<file path="src/rtl/edge_event_arbiter.sv">
// edge_event_arbiter: per-channel rising/falling edge detection with pending-event
// bits, sticky overrun flags and a round-robin arbiter feeding a single
// valid/ready event port backed by one output register.
module edge_event_arbiter #(
    parameter int N_CH = 4,
    parameter int CH_W = 2
) (
    input  logic            clk,
    input  logic            reset_n,
    input  logic [N_CH-1:0] sig_in,
    input  logic [N_CH-1:0] rise_en,
    input  logic [N_CH-1:0] fall_en,
    output logic            event_valid,
    input  logic            event_ready,
    output logic [CH_W-1:0] event_chan,
    output logic            event_rising,
    output logic [N_CH-1:0] overrun,
    input  logic [N_CH-1:0] overrun_clr
);

    localparam int PW = (N_CH > 1) ? $clog2(N_CH) : 1;

    // (a + k) mod N_CH for a < N_CH and 0 <= k < N_CH
    function automatic logic [PW-1:0] wrap_add(input logic [PW-1:0] a, input int k);
        int s;
        s = int'(a) + k;
        if (s >= N_CH) s = s - N_CH;
        return PW'(s);
    endfunction

    logic [N_CH-1:0] d0_q, d1_q;
    logic [N_CH-1:0] rise_pend_q, rise_pend_d;
    logic [N_CH-1:0] fall_pend_q, fall_pend_d;
    logic [N_CH-1:0] overrun_q, overrun_d;
    logic            valid_q, valid_d;
    logic [CH_W-1:0] chan_q, chan_d;
    logic            rising_q, rising_d;
    logic [PW-1:0]   rr_q, rr_d;

    logic [N_CH-1:0] rise_ev, fall_ev, any_pend;
    logic [N_CH-1:0] clr_rise, clr_fall;
    logic            load, found, sel_rise;
    logic [PW-1:0]   sel;

    assign rise_ev  = d0_q & ~d1_q & rise_en;
    assign fall_ev  = ~d0_q & d1_q & fall_en;
    assign any_pend = rise_pend_q | fall_pend_q;
    assign load     = ~valid_q | event_ready;

    // Round-robin search for the first channel with anything pending, starting at rr_q
    always_comb begin
        found = 1'b0;
        sel   = '0;
        for (int k = 0; k < N_CH; k++) begin
            if (!found && any_pend[wrap_add(rr_q, k)]) begin
                found = 1'b1;
                sel   = wrap_add(rr_q, k);
            end
        end
    end

    // Pick edge type on the granted channel; with both pending the older one goes first.
    // Edges alternate, so a high level means the falling edge is the older of the two.
    always_comb begin
        sel_rise = rise_pend_q[sel];
        if (rise_pend_q[sel] && fall_pend_q[sel]) sel_rise = ~d0_q[sel];
        clr_rise = '0;
        clr_fall = '0;
        if (load && found) begin
            if (sel_rise) clr_rise[sel] = 1'b1;
            else          clr_fall[sel] = 1'b1;
        end
    end

    // Pending and overrun next state; a new edge re-sets a bit being loaded this cycle
    always_comb begin
        rise_pend_d = (rise_pend_q & ~clr_rise) | rise_ev;
        fall_pend_d = (fall_pend_q & ~clr_fall) | fall_ev;
        overrun_d   = (overrun_q & ~overrun_clr)
                    | (rise_ev & rise_pend_q & ~clr_rise)
                    | (fall_ev & fall_pend_q & ~clr_fall);
    end

    // Output register next state: refill whenever empty or being accepted
    always_comb begin
        valid_d  = valid_q;
        chan_d   = chan_q;
        rising_d = rising_q;
        rr_d     = rr_q;
        if (load) begin
            valid_d = found;
            if (found) begin
                chan_d   = CH_W'(sel);
                rising_d = sel_rise;
                rr_d     = wrap_add(sel, 1);
            end
        end
    end

    // State registers; reset preloads the edge detector with the live level
    always_ff @(posedge clk) begin
        if (!reset_n) begin
            d0_q        <= sig_in;
            d1_q        <= sig_in;
            rise_pend_q <= '0;
            fall_pend_q <= '0;
            overrun_q   <= '0;
            valid_q     <= 1'b0;
            chan_q      <= '0;
            rising_q    <= 1'b0;
            rr_q        <= '0;
        end else begin
            d0_q        <= sig_in;
            d1_q        <= d0_q;
            rise_pend_q <= rise_pend_d;
            fall_pend_q <= fall_pend_d;
            overrun_q   <= overrun_d;
            valid_q     <= valid_d;
            chan_q      <= chan_d;
            rising_q    <= rising_d;
            rr_q        <= rr_d;
        end
    end

    assign event_valid  = valid_q;
    assign event_chan   = chan_q;
    assign event_rising = rising_q;
    assign overrun      = overrun_q;

endmodule

</file>
<file path="config.mk">
export PLATFORM = asap7
export DESIGN_NAME = edge_event_arbiter
export DESIGN_NICKNAME = d
export VERILOG_FILES = /design/src/rtl/edge_event_arbiter.sv
export SDC_FILE = /design/constraint.sdc
export NUM_CORES = 1
export LEC_CHECK = 0
export ABC_AREA = 1
export CAP_MARGIN = 20
export CORE_ASPECT_RATIO = 1.1
export CORE_MARGIN = 2.5
export CORE_UTILIZATION = 68
export CORNER = WC
export DETAILED_ROUTE_END_ITERATION = 8
export DONT_BUFFER_PORTS = 1
export PLACE_DENSITY = 0.87
export SLEW_MARGIN = 20
export SYNTH_ARGS = -nofsm -noshare
export SYNTH_HDL_FRONTEND = slang
export SYNTH_SLANG_ARGS = --single-unit
</file>
<file path="constraint.sdc">
# times in ps, capacitances in fF
create_clock -name clk -period 1040 [get_ports clk]
set_input_delay 52 -clock clk [delete_from_list [all_inputs] [get_ports clk]]
set_output_delay 52 -clock clk [all_outputs]
set_load 1 [all_outputs]
</file>
==> results of run 1 <==
-- synthesized netlist by cell type (4+ instances only) --
master,instances,area share (%)
AND3x1,7,2.1
AO21x1,6,1.8
AOI21x1,43,17
BUFx3,4,1.2
DFFHQNx1,26,26
INVx1,40,6.1
NAND2x1,30,9.1
NAND2x2,5,2.5
NAND3x1,7,3.9
NOR2x1,32,9.7
OA21x2,11,3.9
OAI21x1,19,7.7
OR3x1,4,1.2
-- metal layers --
metal / part of all wire [%] / vias up
M1: - / 840
M6: 0 / 0
M3: 50 / 122
M2: 34 / 1113
M5: 5.1 / 0
M7: 0 / -
M4: 11 / 20
-- power by group --
part	internal [W]	switching (W)	leakage (nW)
sequential	0.0000282	0.00000459	73.3
combinational	0.0000242	0.0000497	265
clock	0.00000271	0.00000745	3.89
-- per-stage QoR --
| step | cell area (um2) | instances | utilization [%] |
|---|---|---|---|
| global route | 31.5 | 321 | 79.0 |
| global placement | 29.2 | 289 | 73.1 |
| floorplan | 28.8 | 249 | - |
| CTS | 31.4 | 320 | 78.8 |
| detailed placement | 29.2 | 289 | 73.1 |
| finish | 31.5 | 321 | 79.0 |
-- critical path, cell delays in order, from the launching register on --
cell      delay [ps]
DFFHQNx1         192
INVx2             74
AOI21x1           45
NOR2x1            34
NAND2x1           36
OAI21x1           29
NAND2x1           29
BUFx2             74
INVx1             42
OAI21x1           34
AOI21x1           23
NOR2x1            25
AOI21x1           35
NAND2x1           38
NAND2x1           20
AOI21x1           19
-- sequential cells by signal, indices dropped and copies added (netlist names) --
| signal | cells |
|---|---|
| d0_q | 4 |
| d1_q | 4 |
| fall_pend_q | 4 |
| overrun | 4 |
| rise_pend_q | 4 |
| event_chan | 2 |
| rr_q | 2 |
| event_rising | 1 |
| event_valid | 1 |
-- layout make-up --
cell class,count,area share [%]
well taps,48,4.44
clock inverters,1,0.231
inverters,43,6.39
flip-flops and latches,26,24.1
repair buffers,30,6.94
clock buffers,3,0.694
multi-input cells,170,57.2
-- final timing paths --
| path | start | end | slack, ps | cells after the start |
|---|---|---|---|---|
| setup reg to reg | rr_q[0]$_SDFFE_PN0P_ | rise_pend_q[3]$_SDFF_PN0_ | 264 | 15 |
| hold reg to reg | overrun[2]$_SDFF_PN0_ | overrun[2]$_SDFF_PN0_ | 105 | 3 |
| hold / removal | overrun_clr[3] | overrun[3]$_SDFF_PN0_ | 0.6 | 4 |
| setup / recovery | rr_q[0]$_SDFFE_PN0P_ | rise_pend_q[3]$_SDFF_PN0_ | 264 | 15 |
-- cell families (layout without fill, tap and decap cells) --
group,count (synthesis),after routing
simple gates,88,88
compound gates,80,80
buf+inv,53,77
flops,26,26
xor+xnor,2,2
-- timing repair --
item                                   4_1_cts  5_1_grt
endpoints found under the hold margin       25        1
setup buffers                                0        0
hold buffers                                27        1
==> out/qor.yml, run 1 <==
port_buffers: 0
async_reset_ff_share_pct: 0
wl_per_cell_um: 1.76
wl_um: 565
overflow: 0
drive_above_1_share_pct: 20.5
worst_clock_skew_ps: 8.80
vdd.ir_drop.worst_uv: 892
critPathKind: "reg -> reg"
finalSetupTns_ps: 0
slew_violations: 0
crit_fanout: 13
synth_area_per_cell_um2: 0.116
cts.sinks: 26
min_period_ps: 776
status: "finished clean"
dp_hpwl_um: 435
final_common_cell: "AOI21x1"
fin_total_pwr_w: 0.000117
routabilityCongestion: 0.519
final_cell_mix: "AOI21x1 (43), INVx1 (40), BUFx2 (33)"
cts_root_buffer: "BUFx2"
grt_pass1_wl_um: 932
rsz0062_at_grt: "no"
dr_wl_m4_um: 62
netlist_area_um2: 28.8
path_clk_slew_ps: 74
diodes: 0
cts_tree: "built"
top_usage_layer: "M2"
numCtsBuffers: 3
firstDrtPassIters: 2
use_m2_pct: 11.2
synth_comb_area_leader: "compound AO/OA/AOI/OAI gates"
slew_headroom_pct: 26.1
hp-class: "in -> reg"
fp.dieH_um: 11.8
nFillCells: 198
leakagePower_nw: 342
synthDistinctLibCells: 25
m3_length_um: 280
cp_data_arrival_time_ps: 831
grt_max_degree: 18
synth-simple-area-share_pct: 30.3
multi_input_area_um2: 18.0
die_width_um: 11.2
synth_nets: 268
vias: 2095
ys_warn_count: 1
wl_m2_um: 193
cap_violations: 0
cts_resized: 0
start_util_pct: 72.1
start_kind: "register"
nets: 293
synth_fa_ha_area_share_pct: 0
pre_cts_slack_ps: 279
die_area_um2: 132
clk_path_buf_depth: 2
io-pin-count: 27
synth_compound_area_share_pct: 31.3
drc: 0
viasPerCell: 6.53
area_growth_pct: 9.53
whs_ps: 0.582
coreArea_um2: 39.9
gr-usage-m3_pct: 11.0
synth_xor_xnor_area_share_pct: 1.17
antenna_left: 0
worst_slack_ps: 264
cp.required_ps: 1096
sequential_cell_area_um2: 7.58
fmax_mhz: 1290
worstSkewPairLatency_ps: 79
worstMarginPinSlew_ps: 236
synth_seq_cells: 26
synthFlopType: "DFFHQNx1"
period_share_pct: 74.6
use_m4_pct: 2.11
end_kind: "register"
first_global_vias: 1932
setup_viol: 0
synthCells: 249
power.density_nw_per_um2: 3720
final_hold_viol_count: 0
num_rows: 24
yosysSeqAreaShare_pct: 26.4
drt_iter0_drc: 33
htreeDepth: 1
grt.total_usage_pct: 5.40
No activity file was read; power rests on OpenSTA's default activity.
==> run 2: changes to the inputs <==
- CORE_UTILIZATION: 68 -> 57
- PLACE_DENSITY: 0.87 -> 0.78
- clock period: 1040 -> 690 ps (I/O delays scaled with it)
==> out/qor.yml, run 2 (synthesis results as in run 1) <==
status: "finished clean"
viasPerCell: 6.22
pre_cts_slack_ps: 34.5
nFillCells: 254
cts_resized: 0
hp-start: "rise_en[0]"
timing.hold.worst_endpoint: "rise_pend_q[0]$_SDFF_PN0_"
crit_fanout: 12
critPathKind: "reg -> reg"
drive_above_1_share_pct: 21.9
fin_cells: 330
leakagePower_nw: 352
clkPwrFrac_pct: 7.7
p_sw_share_pct: 52.2
drc: 0
end_kind: "register"
placedCellCount: 295
drt_iter0_drc: 18
p_seq_share_pct: 26.8
grt_pass1_wl_um: 921
holdPathStages: 4
finalSetupTns_ps: 0
period_share_pct: 96.3
min_period_ps: 664
stdcell_area_um2: 32.0
worstSkewPairLatency_ps: 75
fmax_mhz: 1510
final_cell_mix: "AOI21x1 (43), INVx1 (40), BUFx2 (37)"
io-pin-count: 27
htreeDepth: 1
utilization_pct: 68.1
vdd.ir_drop.worst_uv: 1810
cts_root_buffer: "BUFx2"
p_int_w: 0.0000835
wl_um: 556
clk_path_buf_depth: 2
routabilityCongestion: 0.549
final_hold_viol_count: 0
dpl_cell_area_um2: 29.5
first_global_vias: 1977
cts.sinks: 26
coreArea_um2: 47.0
power_switching_w: 0.0000914
area_growth_pct: 11.3
path_clk_slew_ps: 66
slew_headroom_pct: 46.3
final_common_cell: "AOI21x1"
diodes: 0
num_rows: 26
reg2reg_to: "rise_pend_q[1]$_SDFF_PN0_"
die_area_um2: 147
slew_violations: 0
numCtsBuffers: 3
firstDrtPassIters: 4
worst_slack_ps: 25.8
grt.total_usage_pct: 4.78
grt_max_degree: 18
power.density_nw_per_um2: 5470
hp-class: "in -> reg"
worstMarginPinSlew_ps: 172
start_kind: "register"
port_buffers: 0
dp_hpwl_um: 438
die_width_um: 11.8
wl_per_cell_um: 1.68
cap_violations: 0
overflow: 0
fp.dieH_um: 12.5
nets: 299
rsz0062_at_grt: "no"
r2r_cells: 15
worst_clock_skew_ps: 8.13
reg2reg_setup_slack_ps: 26
start_util_pct: 61.2
cp.required_ps: 765
antenna_left: 0
cts_tree: "built"
r2r_start: "rr_q[0]$_SDFFE_PN0P_"
cp_data_arrival_time_ps: 739
vias: 2053
setup_viol: 0
comb_power_share_pct: 65.5
run 2: changes by cell type in the layout (fill, tap and decap cells not counted):
cell / before / now
BUFx2: 33 / 37
BUFx3: 0 / 2
INVx3: 1 / 0
run 2: area by class of cell:
class                      instances  area (um2)  area share [%]
tap                               52        1.52            4.74
inverter                          43        2.01            6.28
sequential                        26        7.58            23.7
multi-input combinational        170        18.0            56.3
clock buffer                       3       0.219           0.683
timing repair buffer              36        2.65            8.29
run 2: repair_timing:
action / 4_1_cts / 5_1_grt
setup buffers: 0 / 0
setup endpoints to repair: 0 / 6
hold buffers: 32 / 0
hold endpoints to repair: 25 / 0
run 2: worst max path at each step:
| stage | startpoint | endpoint | slack [ps] | cells after the start |
|---|---|---|---|---|
| after detailed placement | rr_q[0]$_SDFFE_PN0P_ | overrun[0]$_SDFF_PN0_ | 35 | 15 |
| final | rr_q[0]$_SDFFE_PN0P_ | rise_pend_q[1]$_SDFF_PN0_ | 26 | 15 |
| after global routing | rr_q[0]$_SDFFE_PN0P_ | overrun[1]$_SDFF_PN0_ | 0.1 | 15 |
| after global placement | rr_q[0]$_SDFFE_PN0P_ | overrun[1]$_SDFF_PN0_ | 41 | 15 |
| after floorplan | rr_q[0]$_SDFFE_PN0P_ | fall_pend_q[0]$_SDFF_PN0_ | 108 | 16 |
| after CTS | rr_q[0]$_SDFFE_PN0P_ | overrun[0]$_SDFF_PN0_ | 26 | 15 |
run 2: stage by stage:
stage / total power [W] / hold WS, ps
global route: 0.000182 / 1.90
global placement: 0.000160 / 18.6
finish: 0.000175 / 3.82
detailed placement: 0.000161 / 18.6
floorplan: 0.000154 / 18.5
CTS: 0.000176 / 3.18
run 2: worst max-delay path, stage by stage (launching register included):
cell	delay, ps
DFFHQNx1	98
BUFx3	61
AOI21x1	44
INVx1	41
NAND2x1	32
NOR2x1	25
NAND2x1	29
NOR2x2	29
OAI21x1	88
NOR2x1	44
OAI21x1	26
NAND2x1	19
AOI21x1	47
NAND2x1	34
NAND2x1	26
AOI21x1	18
run 2: power groups by stage:
stage,clock network (W),registers [W],logic [W]
floorplan,0,0.0000466,0.000108
global placement,0,0.0000484,0.000112
detailed placement,0,0.0000484,0.000112
CTS,0.0000136,0.0000469,0.000115
global route,0.0000146,0.0000473,0.000121
finish,0.0000135,0.0000469,0.000115
run 2: per-layer routing:
layer / track usage (%) / wire length, um
M7: 0 / 0
M6: 0 / 0
M2: 9.81 / 198
M3: 9.73 / 268
M5: 1.89 / 36
M4: 1.68 / 52
==> run 3: changes to the inputs <==
==> constraint.sdc (replaced) <==
# times in ps, capacitances in fF
create_clock -name clk -period 690 [get_ports clk]
set_input_delay 138 -clock clk [delete_from_list [all_inputs] [get_ports clk]]
set_output_delay 138 -clock clk [all_outputs]
set_load 1 [all_outputs]
==> out/qor.yml, run 3 (synthesis results as in run 1) <==
status: "finished clean"
cts_tree: "built"
hp-class: "in -> reg"
drive_above_1_share_pct: 11.8
rsz0062_at_grt: "no"
grt.total_usage_pct: 4.34
wl_um: 517
power_switching_w: 0.0000906
slew_violations: 0
clkPwrFrac_pct: 7.5
diodes: 0
holdPathStages: 0
p_seq_share_pct: 26.9
first_global_vias: 1823
antenna_left: 0
reg2reg_to: "overrun[1]$_SDFF_PN0_"
final_common_cell: "AOI21x1"
pre_cts_slack_ps: 23.3
worstSkewPairLatency_ps: 73
worst_slack_ps: 36.2
vias: 1889
crit_fanout: 12
routabilityCongestion: 0.545
r2r_cells: 17
timing.hold.worst_endpoint: "d0_q[1]$_DFF_P_"
fmax_mhz: 1530
cap_violations: 0
reg2reg_setup_slack_ps: 36
grt_pass1_wl_um: 823
comb_power_share_pct: 65.6
period_share_pct: 94.8
worst_clock_skew_ps: 7.11
end_kind: "register"
cp_data_arrival_time_ps: 705
vdd.ir_drop.worst_uv: 1430
viasPerCell: 6.34
port_buffers: 0
placedCellCount: 294
r2r_start: "rr_q[0]$_SDFFE_PN0P_"
firstDrtPassIters: 2
leakagePower_nw: 318
htreeDepth: 1
finalSetupTns_ps: 0
grt_max_degree: 14
worstMarginPinSlew_ps: 161
cts_root_buffer: "BUFx2"
min_period_ps: 654
die_area_um2: 147
path_clk_slew_ps: 62
drt_iter0_drc: 29
setup_viol: 0
nets: 267
die_width_um: 11.8
final_hold_viol_count: 0
start_util_pct: 61.2
wl_per_cell_um: 1.73
dp_hpwl_um: 441
numCtsBuffers: 3
io-pin-count: 27
fp.dieH_um: 12.5
p_sw_share_pct: 52.0
start_kind: "register"
clk_path_buf_depth: 2
final_cell_mix: "AOI21x1 (43), INVx1 (40), NOR2x1 (32)"
drc: 0
power.density_nw_per_um2: 5850
num_rows: 26
cp.required_ps: 741
overflow: 0
fin_cells: 298
p_int_w: 0.0000832
hp-start: "sig_in[1]"
area_growth_pct: 3.55
cts.sinks: 26
slew_headroom_pct: 49.6
coreArea_um2: 47.0
critPathKind: "reg -> reg"
run 3: changes by cell type in the layout (fill, tap and decap cells not counted), sizes merged:
cell  before  now
BUF       39    7
run 3: stage by stage:
step | hold slack [ps] | power, W | area (um2) | util [%]
detailed placement | 106 | 0.000160 | 29.4 | 62.6
global placement | 104 | 0.000159 | 29.4 | 62.6
CTS | 28.4 | 0.000172 | 29.6 | 63.0
floorplan | 100 | 0.000154 | 28.8 | -
global route | 24.2 | 0.000181 | 29.8 | 63.4
finish | 30.0 | 0.000174 | 29.8 | 63.4
run 3: final cells by class:
cell class / instances / area, um2
Multi-Input combinational cell: 170 / 18.0
Clock buffer: 3 / 0.219
Fill cell: 294 / 17.2
Sequential cell: 26 / 7.58
Inverter: 43 / 2.01
Timing Repair Buffer: 4 / 0.423
Tap cell: 52 / 1.52
run 3: how the worst max path moves through the flow:
| stage | from | endpoint | cells after the start |
|---|---|---|---|
| after floorplan | rr_q[0]$_SDFFE_PN0P_ | fall_pend_q[0]$_SDFF_PN0_ | 16 |
| after global placement | rr_q[0]$_SDFFE_PN0P_ | fall_pend_q[3]$_SDFF_PN0_ | 13 |
| after detailed placement | rr_q[0]$_SDFFE_PN0P_ | fall_pend_q[3]$_SDFF_PN0_ | 13 |
| after CTS | rr_q[0]$_SDFFE_PN0P_ | overrun[0]$_SDFF_PN0_ | 14 |
| after global routing | rr_q[0]$_SDFFE_PN0P_ | overrun[1]$_SDFF_PN0_ | 17 |
| final | rr_q[0]$_SDFFE_PN0P_ | overrun[1]$_SDFF_PN0_ | 17 |
run 3: what timing repair did:
action	CTS	global route
endpoints found under the setup margin	0	11
hold buffers	0	0
setup buffers	0	1
gates resized for setup	0	1
run 3: layer usage:
| layer | vias to the layer above | wire length, um | track usage, % |
|---|---|---|---|
| M7 | - | 0 | 0 |
| M6 | 0 | 0 | 0 |
| M5 | 0 | 30 | 1.72 |
| M4 | 20 | 44 | 1.77 |
| M3 | 68 | 253 | 8.93 |
| M2 | 1014 | 188 | 8.59 |
| M1 | 787 | - | - |
run 3: power groups by stage:
stage	clock (W)	combinational, W	sequential (W)
3_3_place_gp	0	0.000111	0.0000484
5_1_grt	0.0000142	0.000120	0.0000473
2_1_floorplan	0	0.000108	0.0000466
6_report	0.0000130	0.000114	0.0000469
4_1_cts	0.0000134	0.000112	0.0000469
3_5_place_dp	0	0.000111	0.0000484
run 3: worst max-delay path, cell delays in order (launching register included):
cell and delay [ps]:
DFFHQNx1 97, BUFx5 59, AOI21x1 33, INVx1 43
NAND2x1 22, NOR2x1 26, NAND2x1 25, NOR2x2 29
NAND2x2 19, NAND2x2 57, INVx8 32, AOI21x1 35
INVx2 21, NAND2x2 18, OAI21x1 36, AOI21x1 32
NAND2x1 21, AOI21x1 18
